===== config.mk =====
export PLATFORM = ihp-sg13g2
export DESIGN_NAME = rom_req_arbiter_flat
export DESIGN_NICKNAME = d
export VERILOG_FILES = /design/src/rtl/rom_req_arbiter_if.sv /design/src/rtl/rom_req_arbiter.sv /design/src/flat_wrapper.sv
export SDC_FILE = /design/constraint.sdc
export NUM_CORES = 1
export LEC_CHECK = 0
export BUFFER_PORTS_ARGS = -buffer_cell sg13g2_buf_4
export CORE_AREA = 24 24 87 90
export CTS_CLUSTER_DIAMETER = 100
export DETAILED_ROUTE_END_ITERATION = 6
export DIE_AREA = 0 0 111 114
export PLACE_DENSITY_LB_ADDON = 0.15
export SLEW_MARGIN = 30
export SYNTH_ARGS = -nofsm -noshare
export SYNTH_HDL_FRONTEND = slang
export SYNTH_SLANG_ARGS = --single-unit
export TNS_END_PERCENT = 10

===== constraint.sdc =====
create_clock -name clk_i -period 0.8 [get_ports clk_i]
set_input_delay 0 -clock clk_i [delete_from_list [all_inputs] [get_ports clk_i]]
set_output_delay 0 -clock clk_i [all_outputs]
set_load 0.02 [all_outputs]

===== src/rtl/rom_req_arbiter_if.sv =====
// Requester and ROM-side signals of the shared ROM read arbiter.
// The master modport is the environment side; the arbiter uses the slave modport.
interface rom_req_arbiter_if #(
  parameter int NumReq = 2,
  parameter int Width  = 32,
  parameter int Aw     = 11
);
  logic [NumReq-1:0]    req_i;
  logic [NumReq*Aw-1:0] addr_i;
  logic [NumReq-1:0]    gnt_o;
  logic [NumReq-1:0]    rvalid_o;
  logic [Width-1:0]     rdata_o;
  logic                 rom_cs_o;
  logic [Aw-1:0]        rom_addr_o;
  logic [Width-1:0]     rom_dout_i;
  logic                 rom_dvalid_i;
  logic                 err_o;

  modport master (
    output req_i, addr_i, rom_dout_i, rom_dvalid_i,
    input  gnt_o, rvalid_o, rdata_o, rom_cs_o, rom_addr_o, err_o
  );

  modport slave (
    input  req_i, addr_i, rom_dout_i, rom_dvalid_i,
    output gnt_o, rvalid_o, rdata_o, rom_cs_o, rom_addr_o, err_o
  );
endinterface


===== src/rtl/rom_req_arbiter.sv =====
// Round-robin sharing of one single-port ROM (fixed 1-cycle latency) between
// NumReq requesters, with response routing and a sticky dvalid protocol check.
module rom_req_arbiter #(
  parameter int NumReq = 2,
  parameter int Width  = 32,
  parameter int Depth  = 2048,
  parameter int Aw     = $clog2(Depth)
) (
  input logic              clk_i,
  input logic              rst_i,
  rom_req_arbiter_if.slave bus
);
  localparam int Pw = (NumReq > 1) ? $clog2(NumReq) : 1;

  logic [Pw-1:0]     rr_ptr;
  logic [Pw-1:0]     resp_id;
  logic [Pw-1:0]     gnt_idx;
  logic [Pw-1:0]     nxt_ptr;
  logic              any_gnt;
  logic              outstanding;
  logic              err_q;
  logic [NumReq-1:0] gnt;
  logic [NumReq-1:0] rvalid;
  logic [Aw-1:0]     addr_arr [NumReq];

  for (genvar k = 0; k < NumReq; k++) begin : g_addr
    assign addr_arr[k] = bus.addr_i[k*Aw +: Aw];
  end

  // First requester at or after rr_ptr wins; reset masks the grant entirely.
  always_comb begin
    int cand;
    cand    = 0;
    gnt     = '0;
    gnt_idx = '0;
    nxt_ptr = rr_ptr;
    any_gnt = 1'b0;
    for (int i = 0; i < NumReq; i++) begin
      cand = (int'(rr_ptr) + i) % NumReq;
      if (!any_gnt && bus.req_i[Pw'(cand)]) begin
        any_gnt = 1'b1;
        gnt_idx = Pw'(cand);
        nxt_ptr = Pw'((cand + 1) % NumReq);
      end
    end
    if (rst_i) any_gnt = 1'b0;
    if (any_gnt) gnt[gnt_idx] = 1'b1;
  end

  always_comb begin
    rvalid = '0;
    if (outstanding && !rst_i) rvalid[resp_id] = 1'b1;
  end

  always_ff @(posedge clk_i) begin
    if (rst_i) begin
      rr_ptr      <= '0;
      resp_id     <= '0;
      outstanding <= 1'b0;
      err_q       <= 1'b0;
    end else begin
      outstanding <= any_gnt;
      if (any_gnt) begin
        resp_id <= gnt_idx;
        rr_ptr  <= nxt_ptr;
      end
      // dvalid must track the outstanding read exactly, in both directions.
      if (bus.rom_dvalid_i != outstanding) err_q <= 1'b1;
    end
  end

  assign bus.gnt_o      = gnt;
  assign bus.rom_cs_o   = any_gnt;
  assign bus.rom_addr_o = any_gnt ? addr_arr[gnt_idx] : '0;
  assign bus.rvalid_o   = rvalid;
  assign bus.rdata_o    = bus.rom_dout_i;
  assign bus.err_o      = err_q;
endmodule


===== src/flat_wrapper.sv =====
// flat-port wrapper written by rule: the top's interface ports become plain ports
module rom_req_arbiter_flat 
#(
  parameter int NumReq = 2,
  parameter int Width  = 32,
  parameter int Depth  = 2048,
  parameter int Aw     = $clog2(Depth)
)
  (clk_i, rst_i, bus_req_i, bus_addr_i, bus_rom_dout_i, bus_rom_dvalid_i, bus_gnt_o, bus_rvalid_o, bus_rdata_o, bus_rom_cs_o, bus_rom_addr_o, bus_err_o);
  rom_req_arbiter_if #(.NumReq(NumReq), .Width(Width), .Aw(Aw)) bus_i ();
  input logic clk_i;
  input logic rst_i;
  input wire logic [$bits(bus_i.req_i)-1:0] bus_req_i;
  input wire logic [$bits(bus_i.addr_i)-1:0] bus_addr_i;
  input wire logic [$bits(bus_i.rom_dout_i)-1:0] bus_rom_dout_i;
  input wire logic [$bits(bus_i.rom_dvalid_i)-1:0] bus_rom_dvalid_i;
  output wire logic [$bits(bus_i.gnt_o)-1:0] bus_gnt_o;
  output wire logic [$bits(bus_i.rvalid_o)-1:0] bus_rvalid_o;
  output wire logic [$bits(bus_i.rdata_o)-1:0] bus_rdata_o;
  output wire logic [$bits(bus_i.rom_cs_o)-1:0] bus_rom_cs_o;
  output wire logic [$bits(bus_i.rom_addr_o)-1:0] bus_rom_addr_o;
  output wire logic [$bits(bus_i.err_o)-1:0] bus_err_o;
  assign bus_i.req_i = bus_req_i;
  assign bus_i.addr_i = bus_addr_i;
  assign bus_i.rom_dout_i = bus_rom_dout_i;
  assign bus_i.rom_dvalid_i = bus_rom_dvalid_i;
  assign bus_gnt_o = bus_i.gnt_o;
  assign bus_rvalid_o = bus_i.rvalid_o;
  assign bus_rdata_o = bus_i.rdata_o;
  assign bus_rom_cs_o = bus_i.rom_cs_o;
  assign bus_rom_addr_o = bus_i.rom_addr_o;
  assign bus_err_o = bus_i.err_o;
  rom_req_arbiter #(.NumReq(NumReq), .Width(Width), .Depth(Depth), .Aw(Aw)) u_core (.clk_i(clk_i), .rst_i(rst_i), .bus(bus_i));
endmodule

===== ihp-sg13g2_excerpts/config.mk =====
# From ihp-sg13g2/config.mk (excerpt)
# The design's config.mk overrides what is set with ?=.
export DONT_USE_CELLS += \
sg13g2_lgcp_1 \
sg13g2_sighold \
sg13g2_slgcp_1 \
sg13g2_dfrbp_2
export IO_PLACER_V ?= Metal2
export IO_PLACER_H ?= Metal3
export CORE_MARGIN ?= 17.5
export PLACE_DENSITY ?= 0.65
export MIN_ROUTING_LAYER    ?= Metal2
export MAX_ROUTING_LAYER    ?= Metal5

===== ihp-sg13g2_excerpts/tech.lef =====
# From ihp-sg13g2/lef/sg13g2_tech.lef (excerpt)
LAYER Metal1
  TYPE ROUTING ;
  DIRECTION HORIZONTAL ;
  PITCH 0.42 ;
  WIDTH 0.16 ;
END Metal1
LAYER Metal2
  TYPE ROUTING ;
  DIRECTION VERTICAL ;
  PITCH 0.48 ;
  WIDTH 0.20 ;
END Metal2
LAYER Metal3
  TYPE ROUTING ;
  DIRECTION HORIZONTAL ;
  PITCH 0.42 ;
  WIDTH 0.20 ;
END Metal3
LAYER Metal4
  TYPE ROUTING ;
  DIRECTION VERTICAL ;
  PITCH 0.48 ;
  WIDTH 0.20 ;
END Metal4
LAYER Metal5
  TYPE ROUTING ;
  DIRECTION HORIZONTAL ;
  PITCH 0.42 ;
  WIDTH 0.20 ;
END Metal5
# From ihp-sg13g2/lef/sg13g2_stdcell.lef (excerpt)
SITE CoreSite
  CLASS CORE ;
  SIZE 0.48 BY 3.78 ;
END CoreSite

===== ihp-sg13g2_excerpts/setRC.tcl =====
# From ihp-sg13g2/setRC.tcl (excerpt)
# kohm/um and pF/um, for estimates until the routed wires are extracted.
set_layer_rc -layer Metal2 -resistance 2.53519E-03 -capacitance 1.69121E-04
set_layer_rc -layer Metal3 -resistance 1.54329E-03 -capacitance 1.82832E-04
set_layer_rc -layer Metal4 -resistance 6.31424E-04 -capacitance 1.66454E-04
set_layer_rc -layer Metal5 -resistance 6.84051E-04 -capacitance 8.57431E-05
set_wire_rc -signal -resistance 2.07259E-03 -capacitance 1.73072E-04
set_wire_rc -clock -resistance 2.48603E-03 -capacitance 1.44812E-04

===== ihp-sg13g2_excerpts/cells.lib =====
/* Excerpt of the cell library that the flow read, with its values unchanged. It holds, for a
   selection of cell families, the type with the most instances after synthesis of run 1. Some cells
   of the worst setup path after synthesis of run 1 are included. Some of that path's arcs have
   their delay table, with only the index points near the path's slews and loads. Where several
   tables fit an arc's edges, the slowest sets its delay; tables that set no delay on this path are
   left out. The other tables are samples, cut to their first index points. Everything else is left
   out. */
/* ihp-sg13g2/lib/sg13g2_stdcell_typ_1p20V_25C.lib */
library (sg13g2_stdcell_typ_1p20V_25C) {
  delay_model : table_lookup;
  capacitive_load_unit (1,pf);
  leakage_power_unit : "1pW";
  time_unit : "1ns";
  voltage_unit : "1V";
  input_threshold_pct_fall : 50;
  input_threshold_pct_rise : 50;
  nom_temperature : 25;
  nom_voltage : 1.2;
  output_threshold_pct_fall : 50;
  output_threshold_pct_rise : 50;
  slew_lower_threshold_pct_fall : 20;
  slew_lower_threshold_pct_rise : 20;
  slew_upper_threshold_pct_fall : 80;
  slew_upper_threshold_pct_rise : 80;
  operating_conditions (sg13g2_stdcell_typ_1p20V_25C) {
    process : 1;
    temperature : 25;
    voltage : 1.2;
  }
  power_lut_template (POWER_7x7ds1) {
    variable_1 : input_transition_time;
    variable_2 : total_output_net_capacitance;
  }
  lu_table_template (TIMING_DELAY_7x7ds1) {
    variable_1 : input_net_transition;
    variable_2 : total_output_net_capacitance;
  }
  cell (sg13g2_a21oi_2) {
    area : 14.5152;
    cell_leakage_power : 228.946;
    pin (Y) {
      direction : "output";
      function : "!((A1*A2)+B1)";
      max_capacitance : 0.6;
    }
    pin (A1) {
      direction : "input";
      capacitance : 0.00581304;
    }
    pin (A2) {
      direction : "input";
      capacitance : 0.00608028;
    }
    pin (B1) {
      direction : "input";
      capacitance : 0.00564011;
    }
  }
  cell (sg13g2_buf_1) {
    area : 7.2576;
    cell_leakage_power : 110.317;
    pin (X) {
      direction : "output";
      function : "A";
      max_capacitance : 0.3;
      internal_power () {
        related_pin : "A";
        rise_power (POWER_7x7ds1) {
          index_1 ("0.0186, 0.0966, 0.174");
          index_2 ("0.001, 0.0234, 0.039");
          values ( \
            "0.00571442, 0.00612442, 0.00611389", \
            "0.00544305, 0.00577911, 0.00585591", \
            "0.00548104, 0.00572757, 0.00573619" \
          );
        }
      }
    }
    pin (A) {
      direction : "input";
      capacitance : 0.00226339;
    }
  }
  cell (sg13g2_buf_8) {
    area : 23.5872;
    pin (X) {
      direction : "output";
      function : "A";
      max_capacitance : 2.4;
      timing () {
        related_pin : "A";
        timing_sense : positive_unate;
        timing_type : combinational;
        cell_fall (TIMING_DELAY_7x7ds1) {
          index_1 ("0.0186, 0.0966, 0.174");
          index_2 ("0.001, 0.1872");
          values ( \
            "0.0630408, 0.128584", \
            "0.100198, 0.166951", \
            "0.124937, 0.193854" \
          );
        }
      }
    }
    pin (A) {
      direction : "input";
      capacitance : 0.00856578;
    }
  }
  cell (sg13g2_dfrbpq_1) {
    area : 48.9888;
    pin (Q) {
      direction : "output";
      function : "IQ";
      max_capacitance : 0.3;
      timing () {
        related_pin : "CLK";
        timing_sense : non_unate;
        timing_type : rising_edge;
        cell_fall (TIMING_DELAY_7x7ds1) {
          index_1 ("0.0186, 0.0966");
          index_2 ("0.001, 0.0234, 0.039");
          values ( \
            "0.154285, 0.209118, 0.243731", \
            "0.191894, 0.246853, 0.281603" \
          );
        }
      }
    }
    pin (CLK) {
      direction : "input";
      capacitance : 0.00276968;
    }
    pin (D) {
      direction : "input";
      capacitance : 0.00141962;
    }
    pin (RESET_B) {
      direction : "input";
      capacitance : 0.00508666;
    }
    ff (IQ,IQN) {
      clear : "RESET_B'";
      clocked_on : "CLK";
      next_state : "D";
    }
  }
  cell (sg13g2_inv_1) {
    area : 5.4432;
    cell_leakage_power : 63.0032;
    pin (Y) {
      direction : "output";
      function : "!(A)";
      max_capacitance : 0.3;
    }
    pin (A) {
      direction : "input";
      capacitance : 0.00286745;
    }
  }
  cell (sg13g2_nand2b_1) {
    area : 9.072;
    cell_leakage_power : 128.618;
    pin (Y) {
      direction : "output";
      function : "!(!A_N*B)";
      max_capacitance : 0.3;
    }
    pin (A_N) {
      direction : "input";
      capacitance : 0.00224218;
    }
    pin (B) {
      direction : "input";
      capacitance : 0.00302537;
    }
  }
  cell (sg13g2_nor2_1) {
    area : 7.2576;
    pin (Y) {
      direction : "output";
      function : "!(A+B)";
      max_capacitance : 0.3;
      timing () {
        related_pin : "B";
        timing_sense : negative_unate;
        timing_type : combinational;
        cell_rise (TIMING_DELAY_7x7ds1) {
          index_1 ("0.0186, 0.0966");
          index_2 ("0.001, 0.0234");
          values ( \
            "0.0354437, 0.167884", \
            "0.0583183, 0.203188" \
          );
        }
      }
    }
    pin (A) {
      direction : "input";
      capacitance : 0.00304068;
    }
    pin (B) {
      direction : "input";
      capacitance : 0.00291906;
    }
  }
  cell (sg13g2_xnor2_1) {
    area : 14.5152;
    pin (Y) {
      direction : "output";
      function : "!(A^B)";
      max_capacitance : 0.3;
      timing () {
        related_pin : "A";
        timing_sense : positive_unate;
        timing_type : combinational;
        when : "B";
        cell_fall (TIMING_DELAY_7x7ds1) {
          index_1 ("0.0186, 0.0966");
          index_2 ("0.001, 0.0234, 0.039");
          values ( \
            "0.071193, 0.16795, 0.232227", \
            "0.106734, 0.203694, 0.26812" \
          );
        }
      }
    }
    pin (A) {
      direction : "input";
      capacitance : 0.00562179;
    }
    pin (B) {
      direction : "input";
      capacitance : 0.00508831;
    }
  }
}

; ---- Word level (Yosys, flattened, before mapping)
; Cells that the tools add are included.
; Widths: inputs -> output; s select.
[classes]
n_addsub = 2
magnitude_cmp = 7
eq_ne = 1
mux = 21
n_bitwise = 1
n_reduce_logical = 8
[ops]
columns = operator, n
row1 = $mux 11, 4
row2 = $mux 1, 13
row3 = $lt 1x3->1 const B, 2
row4 = $logic_and 1x1->1, 4
row5 = $lt 1x2->1 const B, 2
row6 = $mux 2, 2
row7 = $add 1x1->1 const B, 2
row8 = $demux 1 s1, 2
row9 = $ge 1x1->1 const B, 2
row10 = $ge 2x2->1 const B, 1
row11 = $logic_not 1->1, 2
row12 = $not 1->2, 1
row13 = $reduce_and 2->1, 1
row14 = $reduce_bool 2->1, 1
row15 = $ne 1x1->1, 1
[word_totals]
register_bits = 4
input_bits = 59
out_inout_bits = 49
word_cells = 44

; ---- Depth between registers and ports, before layout
; Gate-level depths: netlist of run 1.
[depth]
depth_word = 12
mapped_depth = 4
ltp_nobuf = 3

; ---- Worst setup path after synthesis of run 1
; No wires, ideal clock.
[synth_path]
path_type = register to register
start = register u_core.rr_ptr
end = register u_core.rr_ptr
setup_time_ps = 121
arrival_time_ps = 446
required_ps = 679
slack_ps = 234
path_stages_with_launch = 5
path_buffers = 2
synth_period_minus_slack_ps = 566
cell_sequence = dfrbpq_1 > buf_8 > buf_8 > xnor2_1 > nor2_1
[synth_via]
elab_chain_cells = 3
word_cells_on_any_way = 4
cone_classes = add/sub: 2 / mux: 2
[synth_rtl]
columns = element, line
row1 = from (decl), rom_req_arbiter.sv:15  ; logic [Pw-1:0] rr_ptr;
row2 = from (signal assigned), rom_req_arbiter.sv:65  ; rr_ptr <= nxt_ptr;
row3 = $add 1x1->1 *, "rom_req_arbiter.sv:39, rom_req_arbiter.sv:43"
row4 = $add 1x1->1 or $mux 1 (tied branches), "rom_req_arbiter.sv:43, rom_req_arbiter.sv:40"
row5 = $mux 1 *, rom_req_arbiter.sv:40  ; if (!any_gnt && bus.req_i[Pw'(cand)]) begin
; Mark *: on every way between the ends. The rest lies on a longest branch, timed or not. The select of a mux whose other input is x is not followed.
; A chain may end at the register's enable or synchronous reset.

; ---- Final worst setup path of run 1
[layout_path]
start = register u_core.rr_ptr
end = output port bus_rom_addr_o[5]
[layout_via]
elab_chain_cells = 7
word_cells_on_any_way = 8
cone_classes = add/sub: 1 / mux: 6 / bitwise: 1
[layout_rtl]
columns = element, line
row1 = $add 1x1->1 or $mux 1 (tied branches), "rom_req_arbiter.sv:39, rom_req_arbiter.sv:40"
row2 = $mux 1 *, rom_req_arbiter.sv:40
row3 = $not 1->2 (not written as such) *, rom_req_arbiter.sv:74  ; assign bus.rom_addr_o = any_gnt ? addr_arr[gnt_idx] : '0;
row4 = $mux 11 (not written as such) * (3 in a row), rom_req_arbiter.sv:74
row5 = $mux 11 *, rom_req_arbiter.sv:74
row6 = to (decl), flat_wrapper.sv:21  ; output wire logic [$bits(bus_i.rom_addr_o)-1:0] bus_rom_addr_o;
; Marked as above.

; ---- Cells and area after synthesis of run 1, for the excerpt's cell types
[synth_cells_by_type]
columns = cell_type, n, total_area_um2
row1 = buf_1, 32, 232.2
row2 = nand2b_1, 12, 108.9
row3 = a21oi_2, 8, 116.1
row4 = inv_1, 5, 27.2
row5 = dfrbpq_1, 4, 196.0
row6 = buf_8, 3, 70.8
row7 = xnor2_1, 2, 29.0
row8 = nor2_1, 1, 7.3
row9 = types not in the excerpt (8), 24, 206.8
row10 = total, 91, 994.3

; ---- Worst setup path after synthesis of run 1, arc by arc
; No wires, ideal clock.
[synth_path_start]
path_type = register to register
launch_clock_arrival_ns = 0.0000
[synth_path_arcs]
columns = cell_type, arc, edges, input_transition_ns, load_pF, cell_delay_ns, out_arrival_ns
row1 = dfrbpq_1, CLK -> Q, rise -> fall, 0.0000, 0.0084, 0.1635, 0.1635
row2 = buf_8, A -> X, fall -> fall, 0.0358, 0.0252, 0.0798, 0.2433
row3 = buf_8, A -> X, fall -> fall, 0.0256, 0.0280, 0.0759, 0.3192
row4 = xnor2_1, A -> Y, fall -> fall, 0.0263, 0.0028, 0.0827, 0.4018
row5 = nor2_1, B -> Y, fall -> rise, 0.0390, 0.0014, 0.0439, 0.4457
[synth_path_end]
arrival_time_ns = 0.4457
required_ns = 0.6795
slack_ns = 0.2338

==> results_tabular.tex, run 1 <==
\begin{tabular}{lr}
\hline
Metric & Value \\
\hline
\multicolumn{2}{l}{\textbf{Synthesis}} \\
Warning count from the yosys run & 1 \\
Proportion of synthesized chip area in sequential cells & 19.7\% \\
Gate Count Post-Synth & 91 \\
Post-synthesis sequential element count & 4 \\
Post-synthesis area per instance & 10.9 um\^{}2 \\
Post-synthesis cell area & 994 um\^{}2 \\
Number of distinct library cells after synthesis & 16 \\
\multicolumn{2}{l}{\textbf{Pwr}} \\
Total power density per cell area & 478 mW/mm\^{}2 \\
Worst supply voltage drop on vdd & 2390 uV \\
Leakage power & 159 nW \\
\multicolumn{2}{l}{\textbf{Worst setup path}} \\
Cells along the critical path & buf\_4 > nand2b\_1 > a21oi\_2 > buf\_4 \\
Setup crit end kind & output port \\
Cell at the slowest stage of the critical path & sg13g2\_dfrbpq\_2 \\
Crit-path max cell delay & 0.21 ns \\
Biggest fanout along the worst timing path & 8 \\
Arrival time at the worst endpoint & 0.74 ns \\
Top cell family by delay on the critical path & buffers and inverters \\
Crit path top cell by count & sg13g2\_buf\_4 \\
Startpoint type of the worst setup path & flip-flop \\
Endpoint required time on the critical path & 0.80 ns \\
Type of the setup path with the least slack & flip-flop to output port \\
Worst Path Buf+Inv & 2 \\
\multicolumn{2}{l}{\textbf{Floorplan}} \\
Row count & 16 \\
Die Y-Extent & 114 um \\
I/O pin count & 108 \\
Number of tap cells inserted & 0 \\
Starting density of the core & 26.1\% \\
Area of the placeable core & 0.00380 mm\^{}2 \\
Floorplan die area & 0.0127 mm\^{}2 \\
Die Span X & 111 um \\
\multicolumn{2}{l}{\textbf{Clock tree}} \\
Clock root buffer & sg13g2\_buf\_2 \\
Register clock-pin slew on the reported worst setup and hold paths & 0.03 ns \\
Clk sinks & 4 \\
TritonCTS clock tree & built \\
Maximum count of clock buffers along a single path & 2 \\
Number of clock buffers inserted by TritonCTS & 3 \\
Post-CTS setup buffers & 0 \\
Clock latency on the worst-skew pair & 0.14 ns \\
Count of H-tree levels built during CTS & 1 \\
\multicolumn{2}{l}{\textbf{STA}} \\
Sum of negative setup slack & 0 ns \\
Highest Clock Rate & 1.35 GHz \\
Setup repair after global routing missed its margin & true \\
Max-fanout violation count & 0 \\
Total setup violations reported at the end of the flow & 0 \\
Worst Hold Slack & 0.0000164 ns \\
Clock skew & 0.00408 ns \\
Max-Slew Margin vs Limit & 94.4\% \\
Fraction of the cycle the final worst path needs & 92.4\% \\
Max-slew violation count & 0 \\
Final hold violation count & 0 \\
Transition time at the pin with the least slew margin & 0.140 ns \\
Minimum clock period & 0.739 ns \\
\multicolumn{2}{l}{\textbf{Layout}} \\
Final antenna diode count & 0 \\
Net count of the finished layout & 170 \\
Fraction of final layout cells with drive strength greater than 1 & 58.7\% \\
Post-synthesis to final-layout area growth & 44.9\% \\
\multicolumn{2}{l}{\textbf{Outcome}} \\
Status & finished, final reports clean \\
\multicolumn{2}{l}{\textbf{Detailed routing}} \\
Detail Route Antenna Nets & 0 \\
Routed wire length per instance & 25.0 um \\
Vias & 516 \\
Routed wire length & 2.72 mm \\
Drt first pass iters & 2 \\
Routed vias/inst & 4.73 \\
Detailed Route Iter0 Violations & 7 \\
Detailed-route DRC error count & 0 \\
\multicolumn{2}{l}{\textbf{GRT}} \\
Global route overflow & 0 \\
Maximum number of pins on one net before global-route repair & 9 \\
Number of antenna violations at the first check in global routing & 0 \\
Global-route wire length before repair & 3.99 mm \\
GRT Util Overall & 3.02\% \\
Number of global-route vias before repair & 574 \\
\multicolumn{2}{l}{\textbf{Placed design}} \\
Routability Congestion & 0.535 \\
Number of buffers added on ports & 42 \\
Sum of net half-perimeters after detailed placement & 2.40 mm \\
\multicolumn{2}{l}{\textbf{Min path}} \\
Worst min path class & primary input to output port \\
\multicolumn{2}{l}{\textbf{Job}} \\
Maximum Capacitance Violations & 0 \\
\hline
\end{tabular}
-- final timing paths --
check / cells past startpoint / slack (ns) / startpoint / to
max: 4 / 0.06 / u_core.rr_ptr / bus_rom_addr_o[5]
min: 0 / 0.00002 / bus_rom_dout_i[15] / bus_rdata_o[15]
max reg2reg: 3 / 0.21 / u_core.rr_ptr / u_core.rr_ptr
min reg2reg: 2 / 0.29 / u_core.bus.err_o / u_core.bus.err_o
-- metal layers --
metal / wire [um] / track usage (%) / up-vias / share of wire, %
Metal3: 1120 / 4.55 / 20 / 41
Metal1: - / - / 284 / -
Metal4: 34 / 0.386 / 0 / 1.2
Metal2: 1570 / 7.64 / 212 / 58
Metal5: 0 / 0 / - / 0
-- synth_stat cells --
cell type / count / area share [%]
sg13g2_a21oi_1: 5 / 4.6
sg13g2_xnor2_1: 2 / 2.9
sg13g2_tiehi: 1 / 0.73
sg13g2_buf_1: 32 / 23
sg13g2_nor3_1: 2 / 1.8
sg13g2_nor2_1: 1 / 0.73
sg13g2_a21oi_2: 8 / 12
sg13g2_dfrbpq_1: 4 / 20
sg13g2_buf_4: 1 / 1.5
sg13g2_nand2_1: 12 / 8.8
sg13g2_and2_1: 1 / 0.91
sg13g2_buf_8: 3 / 7.1
sg13g2_nor2_2: 1 / 1.1
sg13g2_inv_1: 5 / 2.7
sg13g2_nand2b_1: 12 / 11
sg13g2_nand2b_2: 1 / 1.5
-- cell usage in the layout (no fill, tap or decap) --
master | Yosys | final
sg13g2_buf_4 | 1 | 44
sg13g2_xnor2_1 | 2 | 2
sg13g2_buf_8 | 3 | 1
sg13g2_dfrbpq_2 | 0 | 1
sg13g2_and2_1 | 1 | 1
sg13g2_nor2_2 | 1 | 1
sg13g2_dfrbpq_1 | 4 | 3
sg13g2_inv_1 | 5 | 5
sg13g2_nand2_1 | 12 | 12
sg13g2_tiehi | 1 | 4
sg13g2_buf_2 | 0 | 5
sg13g2_nor3_1 | 2 | 2
sg13g2_a21oi_2 | 8 | 11
sg13g2_nand2b_2 | 1 | 1
sg13g2_nand2b_1 | 12 | 12
sg13g2_a21oi_1 | 5 | 2
sg13g2_nor2_1 | 1 | 1
sg13g2_dlygate4sd3_1 | 0 | 1
-- layout make-up --
class / instances / area [um^2]
fillers: 269 / 2360
flip-flops and latches: 4 / 198
multi-input cells: 45 / 463
inverters: 5 / 27.2
repair buffers: 48 / 697
clock buffers: 3 / 27.2
tie cells: 4 / 29.0
-- report_power, final --
group | internal (mW) | switching [mW] | total [mW]
registers | 0.289 | 0.00833 | 0.297
clock network | 0.0730 | 0.0495 | 0.123
logic | 0.159 | 0.110 | 0.269
total | 0.521 | 0.168 | 0.688
-- logic make-up (layout without fill, tap and decap cells) --
family | after synthesis | after routing | share of synthesized area [%]
other | 1 | 4 | 0.730
AOI/OAI and AO/OA | 13 | 13 | 16.2
xor gates and xnor gates | 2 | 2 | 2.92
and+or+nand+nor | 30 | 30 | 25.7
DFF | 4 | 4 | 19.7
buffers and inverters | 41 | 56 | 34.7
-- registers in the layout, indices dropped and copies added (netlist names) --
| name | flops |
|---|---|
| u_core.outstanding | 1 |
| u_core.resp_id | 1 |
| u_core.bus.err_o | 1 |
| u_core.rr_ptr | 1 |
-- timing repair --
item | 4_1_cts | 5_1_grt
gates resized for setup | 4 | 7
hold buffers | 0 | 1
endpoints found under the setup margin | 7 | 6
pin swaps | 0 | 0
hold endpoints to repair | 0 | 2
-- metrics by stage --
stage          util [%]  total power, mW  instances  instance area [um^2]  setup WS [ns]
6_report           37.9            0.688        109                  1440         0.0610
5_1_grt            37.9            0.732        109                  1440       -0.00568
4_1_cts            36.5            0.685        108                  1390         0.0327
3_5_place_dp       35.5            0.554        105                  1350         0.0710
3_3_place_gp       35.5            0.549        105                  1350         0.0922
2_1_floorplan         -            0.519         94                  1020          0.234
Note: power is estimated with default switching activity, not from simulation.
==> run 2: changes to the inputs <==
--- a/config.mk
+++ b/config.mk
@@ -11,5 +11,5 @@
 export DETAILED_ROUTE_END_ITERATION = 6
 export DIE_AREA = 0 0 111 114
-export PLACE_DENSITY_LB_ADDON = 0.15
+export PLACE_DENSITY = 0.81
 export SLEW_MARGIN = 30
 export SYNTH_ARGS = -nofsm -noshare
==> constraint.sdc (replaced) <==
create_clock -name clk_i -period 0.9 [get_ports clk_i]
set_input_delay 0.225 -clock clk_i [delete_from_list [all_inputs] [get_ports clk_i]]
set_output_delay 0.225 -clock clk_i [all_outputs]
set_load 0.02 [all_outputs]
==> run 2 against run 1 <==
The run now ends with setup timing unresolved. Core utilization is 3.2 points higher. Total power is 5.4% lower. Cell count is 3.7% higher. Hold slack better by 0.30 ns. First-iteration DRC count is 100% higher.
==> results_tabular.tex, run 2 (synthesis results as in run 1) <==
\begin{tabular}{lr}
\hline
Metric & Value \\
\hline
\multicolumn{2}{l}{\textbf{Outcome}} \\
Status & finished with violations \\
Failing checks & setup timing \\
\multicolumn{2}{l}{\textbf{Layout}} \\
Post-synthesis to final-layout area growth & 57.3\% \\
Net count of the finished layout & 174 (+2.4\%) \\
Fraction of final layout cells with drive strength greater than 1 & 59.3\% (+0.58 points) \\
Final instance area & 0.00156 mm\^{}2 (+8.6\%) \\
Finished Layout Cells & 113 (+3.7\%) \\
Final antenna diode count & 0 (unchanged) \\
Most frequent cells in the layout & 34 x sg13g2\_buf\_4, 12 x sg13g2\_nand2\_1, 12 x sg13g2\_nand2b\_1 \\
Commonest non-fill, non-tap cell in the layout & sg13g2\_buf\_4 \\
\multicolumn{2}{l}{\textbf{Clock tree}} \\
Clk sinks & 4 (unchanged) \\
TritonCTS clock tree & built \\
Register clock-pin slew on the reported worst setup and hold paths & 0.03 ns (about the same) \\
Clock latency on the worst-skew pair & 0.14 ns (about the same) \\
Count of H-tree levels built during CTS & 1 (unchanged) \\
Clock root buffer & sg13g2\_buf\_2 \\
Number of clock buffers inserted by TritonCTS & 3 (unchanged) \\
Maximum count of clock buffers along a single path & 2 (unchanged) \\
Count of hold-fix buffers inserted at cts & 0 (unchanged) \\
Post-CTS setup buffers & 0 (unchanged) \\
\multicolumn{2}{l}{\textbf{Pwr}} \\
Logic pwr share & 42.2\% (+3.1 points) \\
Total internal power & 0.488 mW (-6.2\%) \\
Part of the total power dissipated in sequential elements & 40.6\% (-2.5 points) \\
Switch share & 25.0\% (+0.64 points) \\
Total power density per cell area & 416 mW/mm\^{}2 (-13\%) \\
Total chip power & 0.651 mW (-5.4\%) \\
Switching pwr & 0.163 mW (-3.0\%) \\
Worst supply voltage drop on vdd & 1650 uV (-31\%) \\
Leakage power & 157 nW (-1.1\%) \\
Clock power share & 17.2\% (-0.6 points) \\
\multicolumn{2}{l}{\textbf{GRT}} \\
Number of global-route vias before repair & 532 (-7.3\%) \\
Global route overflow & 0 (unchanged) \\
GRT Util Overall & 3.19\% (+0.16 points) \\
Number of antenna violations at the first check in global routing & 0 (unchanged) \\
Maximum number of pins on one net before global-route repair & 9 (unchanged) \\
Global-route wire length before repair & 4.08 mm (+2.2\%) \\
\multicolumn{2}{l}{\textbf{Detailed routing}} \\
Vias & 520 (+0.78\%) \\
Routed vias/inst & 4.60 (-2.8\%) \\
Routed wire length & 2.97 mm (+9.0\%) \\
Metal2 layer wirelength in the final routing & 1.85 mm (+18\%) \\
Detailed Route Iter0 Violations & 14 (+7) \\
Drt first pass iters & 3 (+1) \\
Routed Metal4 length & 18 um (-47\%) \\
Total Metal3 wirelength after detailed routing & 1.10 mm (-1.5\%) \\
Detail Route Antenna Nets & 0 (unchanged) \\
Detailed-route DRC error count & 0 (unchanged) \\
Routed wire length per instance & 26.3 um (+5.1\%) \\
Uppermost routed layer & Metal4 \\
\multicolumn{2}{l}{\textbf{Worst setup path}} \\
Cell at the slowest stage of the critical path & sg13g2\_dfrbpq\_2 \\
Top cell family by delay on the critical path & flip-flops \\
Startpoint type of the worst setup path & flip-flop \\
Setup crit end kind & output port \\
Biggest fanout along the worst timing path & 5 (-3) \\
Endpoint required time on the critical path & 0.67 ns (-0.13 ns) \\
Cells along the critical path & buf\_2 > nand2b\_1 > a21oi\_1 > buf\_4 \\
Arrival time at the worst endpoint & 0.73 ns (about the same) \\
Crit-path max cell delay & 0.21 ns (about the same) \\
Type of the setup path with the least slack & flip-flop to output port \\
Worst Path Buf+Inv & 2 (unchanged) \\
\multicolumn{2}{l}{\textbf{Floorplan}} \\
I/O pin count & 108 (unchanged) \\
Number of tap cells inserted & 0 (unchanged) \\
Die Span X & 111 um (unchanged) \\
Starting density of the core & 26.1\% (unchanged) \\
Die Y-Extent & 114 um (unchanged) \\
Row count & 16 (unchanged) \\
Area of the placeable core & 0.00380 mm\^{}2 (unchanged) \\
Floorplan die area & 0.0127 mm\^{}2 (unchanged) \\
\multicolumn{2}{l}{\textbf{STA}} \\
Clock skew & 0.000941 ns (-0.00314 ns) \\
Minimum clock period & 0.953 ns \\
Fraction of the cycle the final worst path needs & 106\% \\
Setup repair after global routing missed its margin & true \\
Max-Slew Margin vs Limit & 95.7\% (+1.3 points) \\
Max-fanout violation count & 0 (unchanged) \\
Final hold violation count & 0 (unchanged) \\
Transition time at the pin with the least slew margin & 0.108 ns (-0.0318 ns) \\
Total setup violations reported at the end of the flow & 12 (+12) \\
Sum of negative setup slack & -0.414 ns (-0.414 ns) \\
Highest Clock Rate & 1.05 GHz \\
Minimum setup slack in the final design & -0.0526 ns (-0.114 ns) \\
Max-slew violation count & 0 (unchanged) \\
\multicolumn{2}{l}{\textbf{Placed design}} \\
Routability Congestion & 0.565 (+5.5\%) \\
Instance area after placement & 0.00140 mm\^{}2 (+3.8\%) \\
Sum of net half-perimeters after detailed placement & 2.64 mm (+9.8\%) \\
Number of buffers added on ports & 42 (unchanged) \\
Placed insts & 110 (+4.8\%) \\
\multicolumn{2}{l}{\textbf{Min path}} \\
Worst min path class & flip-flop to flip-flop \\
\multicolumn{2}{l}{\textbf{Job}} \\
Maximum Capacitance Violations & 0 (unchanged) \\
\hline
\end{tabular}
run 2: final timing paths:
kind | startpoint | endpoint | slack, ns | cells after the start
min | u_core.bus.err_o | u_core.bus.err_o | 0.30 | 2
min reg2reg | u_core.bus.err_o | u_core.bus.err_o | 0.30 | 2
max | u_core.rr_ptr | bus_rom_addr_o[10] | -0.05 | 4
max reg2reg | u_core.rr_ptr | u_core.rr_ptr | 0.34 | 3
run 2: metrics by stage:
stage          hold slack, ns  utilization (%)  worst slack (ns)
3_3_place_gp            0.282             36.9           -0.0486
3_5_place_dp            0.285             36.9           -0.0661
6_report                0.295             41.1           -0.0526
2_1_floorplan           0.278                -            0.0584
5_1_grt                 0.304             41.1            -0.108
4_1_cts                 0.293             40.2           -0.0643
run 2: power by group through the flow:
stage               combinational (mW)  sequential, mW  clock (mW)
finish                           0.275           0.264       0.112
detailed placement               0.240           0.264           0
global placement                 0.232           0.263           0
floorplan                        0.198           0.263           0
global route                     0.295           0.265       0.128
CTS                              0.270           0.264       0.116
run 2: timing repair:
item	4_1_cts	5_1_grt
pin swaps	5	3
endpoints found under the setup margin	13	16
resized for setup	15	5
endpoints found under the hold margin	0	0
run 2: layout make-up:
cell class	instances	area, um^2
inverters	5	27.2
tie cells	4	29.0
multi-input cells	45	472
fillers	244	2240
clock buffers	3	27.2
flip-flops and latches	4	198
repair buffers	52	811
run 2: worst reg2reg max path: stages, from the launching register on:
cell	delay, ns
sg13g2_dfrbpq_2	0.21
sg13g2_buf_8	0.09
sg13g2_xnor2_1	0.09
sg13g2_nor2_1	0.05
run 2: metal layers:
layer | up-vias | track usage, %
Metal1 | 290 | -
Metal2 | 222 | 9.60
Metal3 | 8 | 3.84
Metal4 | 0 | 0.154
Metal5 | - | 0
==> run 3: changes to the inputs <==
==> constraint.sdc (replaced) <==
create_clock -name clk_i -period 0.9 [get_ports clk_i]
set_input_delay 0.225 -clock clk_i [delete_from_list [all_inputs] [get_ports clk_i]]
set_output_delay 0.225 -clock clk_i [all_outputs]
set_load 0.05 [all_outputs]
==> run 3 against run 2 <==
The run still ends with setup timing unresolved. Register-to-register slack got worse by 0.11 ns. Core utilization up 4.1 points. Clock skew about the same. Maximum frequency fell by 3.2%. Critical path depth is the same. Global-route usage rose by 0.44 points. Routed wire length grew 12%. Hold slack hardly changed. Combinational power up 30%. Die area did not move. Sequential share of layout area down 1.0 points. Critical path type unchanged. Critical endpoint is now bus_rom_addr_o[2]. Largest cell class unchanged.
==> results_tabular.tex, run 3 (synthesis results as in run 1) <==
\begin{tabular}{lr}
\hline
Metric & Value \\
\hline
\multicolumn{2}{l}{\textbf{Detailed routing}} \\
Routed vias/inst & 4.83 (+4.9\%) \\
Vias & 565 (+8.7\%) \\
Routed wire length per instance & 28.3 um (+7.7\%) \\
Drt first pass iters & 4 (+1) \\
Routed wire length & 3.31 mm (+12\%) \\
Detailed-route DRC error count & 0 (unchanged) \\
Detail Route Antenna Nets & 0 (unchanged) \\
Detailed Route Iter0 Violations & 19 (+5) \\
\multicolumn{2}{l}{\textbf{Floorplan}} \\
I/O pin count & 108 (unchanged) \\
Die Y-Extent & 114 um (unchanged) \\
Number of tap cells inserted & 0 (unchanged) \\
Row count & 16 (unchanged) \\
Starting density of the core & 26.1\% (unchanged) \\
Die Span X & 111 um (unchanged) \\
Area of the placeable core & 0.00380 mm\^{}2 (unchanged) \\
Floorplan die area & 0.0127 mm\^{}2 (unchanged) \\
\multicolumn{2}{l}{\textbf{Worst setup path}} \\
Endpoint of the worst setup timing path & bus\_rom\_addr\_o[2] \\
Cells along the critical path & buf\_8 > nand2b\_1 > a21oi\_2 > buf\_8 \\
Endpoint required time on the critical path & 0.67 ns (about the same) \\
Cells on worst reg2reg path & 4 (+1) \\
Capturing point of the worst reg2reg path & u\_core.resp\_id \\
FF-to-FF Start & u\_core.rr\_ptr \\
Minimum setup slack among reg-to-reg paths & 0.23 ns (-0.11 ns) \\
Crit-path max cell delay & 0.22 ns (about the same) \\
Crit path top cell by count & sg13g2\_buf\_8 \\
Arrival time at the worst endpoint & 0.76 ns (+0.03 ns) \\
Setup crit end kind & output port \\
Source of the critical timing path & u\_core.rr\_ptr \\
Type of the setup path with the least slack & flip-flop to output port \\
Biggest fanout along the worst timing path & 6 (+1) \\
Startpoint type of the worst setup path & flip-flop \\
Cell at the slowest stage of the critical path & sg13g2\_dfrbpq\_2 \\
\multicolumn{2}{l}{\textbf{GRT}} \\
Global route overflow & 0 (unchanged) \\
Global-route track usage on Metal2 & 9.41\% (-0.19 points) \\
Number of antenna violations at the first check in global routing & 0 (unchanged) \\
Metal4 layer usage reported by global route & 0.154\% (unchanged) \\
Busiest grt layer & Metal2 \\
Number of global-route vias before repair & 613 (+15\%) \\
Metal3 global-route usage & 5.48\% (+1.6 points) \\
Maximum number of pins on one net before global-route repair & 9 (unchanged) \\
GRT Util Overall & 3.62\% (+0.44 points) \\
Global-route wire length before repair & 4.73 mm (+16\%) \\
\multicolumn{2}{l}{\textbf{Layout}} \\
Commonest non-fill, non-tap cell in the layout & sg13g2\_buf\_4 \\
Finished Layout Cells & 117 (+3.5\%) \\
Final antenna diode count & 0 (unchanged) \\
Most frequent cells in the layout & 26 x sg13g2\_buf\_4, 19 x sg13g2\_buf\_8, 12 x sg13g2\_nand2b\_1 \\
Post-layout utilization of the core & 45.2\% (+4.1 points) \\
Post-synthesis to final-layout area growth & 73.0\% \\
Fraction of final layout cells with drive strength greater than 1 & 63.2\% (+4.0 points) \\
Number of filler instances in the final layout & 243 (-0.41\%) \\
Net count of the finished layout & 178 (+2.3\%) \\
\multicolumn{2}{l}{\textbf{Clock tree}} \\
TritonCTS clock tree & built \\
Count of H-tree levels built during CTS & 1 (unchanged) \\
Number of clock buffers inserted by TritonCTS & 3 (unchanged) \\
Maximum count of clock buffers along a single path & 2 (unchanged) \\
Clk sinks & 4 (unchanged) \\
Clock root buffer & sg13g2\_buf\_2 \\
Register clock-pin slew on the reported worst setup and hold paths & 0.03 ns (about the same) \\
Clock latency on the worst-skew pair & 0.14 ns (about the same) \\
\multicolumn{2}{l}{\textbf{Placed design}} \\
Placed insts & 111 (+0.91\%) \\
Sum of net half-perimeters after detailed placement & 2.65 mm (+0.35\%) \\
Routability Congestion & 0.573 (+1.4\%) \\
Number of buffers added on ports & 42 (unchanged) \\
Place WS & -0.0990 ns (-0.0329 ns) \\
\multicolumn{2}{l}{\textbf{STA}} \\
Max-slew violation count & 0 (unchanged) \\
Clock skew & 0.00116 ns (+0.000219 ns) \\
Minimum setup slack in the final design & -0.0838 ns (-0.0313 ns) \\
Minimum clock period & 0.984 ns (+0.0313 ns) \\
Fraction of the cycle the final worst path needs & 109\% (+3.5 points) \\
Worst Hold Slack & 0.296 ns (+0.000108 ns) \\
Max-Slew Margin vs Limit & 95.6\% (-0.11 points) \\
Max-fanout violation count & 0 (unchanged) \\
Final hold violation count & 0 (unchanged) \\
Highest Clock Rate & 1.02 GHz (-3.2\%) \\
Total setup violations reported at the end of the flow & 13 (+1) \\
Transition time at the pin with the least slew margin & 0.111 ns (+0.00277 ns) \\
Setup repair after global routing missed its margin & true \\
\multicolumn{2}{l}{\textbf{Pwr}} \\
Leakage power & 150 nW (-4.4\%) \\
Total power density per cell area & 429 mW/mm\^{}2 (+3.1\%) \\
Total chip power & 0.738 mW (+13\%) \\
Worst supply voltage drop on vdd & 3490 uV (+110\%) \\
\multicolumn{2}{l}{\textbf{Min path}} \\
Worst min path class & flip-flop to flip-flop \\
\multicolumn{2}{l}{\textbf{Outcome}} \\
Status & finished with violations \\
Failing checks & setup timing \\
\multicolumn{2}{l}{\textbf{Job}} \\
Maximum Capacitance Violations & 0 (unchanged) \\
\hline
\end{tabular}
==> run 3: changes by cell type in the layout (fill, tap and decap cells not counted), moves of 2 or more <==
cell,before,now
sg13g2_inv_1,5,3
sg13g2_inv_2,0,2
sg13g2_buf_8,11,19
sg13g2_buf_4,34,26
sg13g2_buf_1,3,6
==> run 3: worst min-delay path by stage <==
stage,from,end,cells past startpoint
final,u_core.bus.err_o,u_core.bus.err_o,2
after global routing,rst_i,u_core.rr_ptr,3
after CTS,bus_rom_dvalid_i,u_core.bus.err_o,3
after detailed placement,u_core.bus.err_o,u_core.bus.err_o,2
after global placement,u_core.bus.err_o,u_core.bus.err_o,2
after floorplan,rst_i,u_core.bus.err_o,1
==> run 3: final cells by class <==
type | instances | area [um^2] | share of cell area [%]
timing repair buffer | 56 | 951 | 55.3
tie | 4 | 29.0 | 1.69
multi-input combinational | 45 | 483 | 28.1
inverter | 5 | 30.8 | 1.79
clock buffer | 3 | 27.2 | 1.58
sequential | 4 | 200 | 11.6
==> run 3: per-stage QoR <==
stage | TNS (ns) | instance area [um^2]
after floorplan | -0.196 | 1020
after global placement | -0.619 | 1410
after detailed placement | -0.751 | 1410
after CTS | -0.951 | 1660
after global routing | -1.61 | 1720
final | -0.829 | 1720
==> run 3: where the power goes <==
group	total, mW	internal [mW]	switching [mW]
registers	0.268	0.257	0.0105
clock network	0.114	0.0650	0.0484
logic	0.357	0.199	0.158
==> run 3: per-layer routing <==
metal	part of all wire, %	up-vias	wire (um)
Metal1	-	301	-
Metal2	57	259	1880
Metal3	42	5	1410
Metal4	0.63	0	21
Metal5	0	-	0
==> run 3: timing repair <==
action,in CTS,in global routing
endpoints found under the setup margin,16,16
pin swaps,6,7
resized for setup,24,11
hold buffers,0,0
hold endpoints to repair,0,0
setup buffers,3,0
==> run 3: critical path: cells and delay by family, from the launching register on <==
kind                   cells  cell delay [ns]
AOI/OAI and AO/OA          1             0.09
and+or+nand+nor            1             0.10
DFF                        1             0.22
buffers and inverters      2             0.20
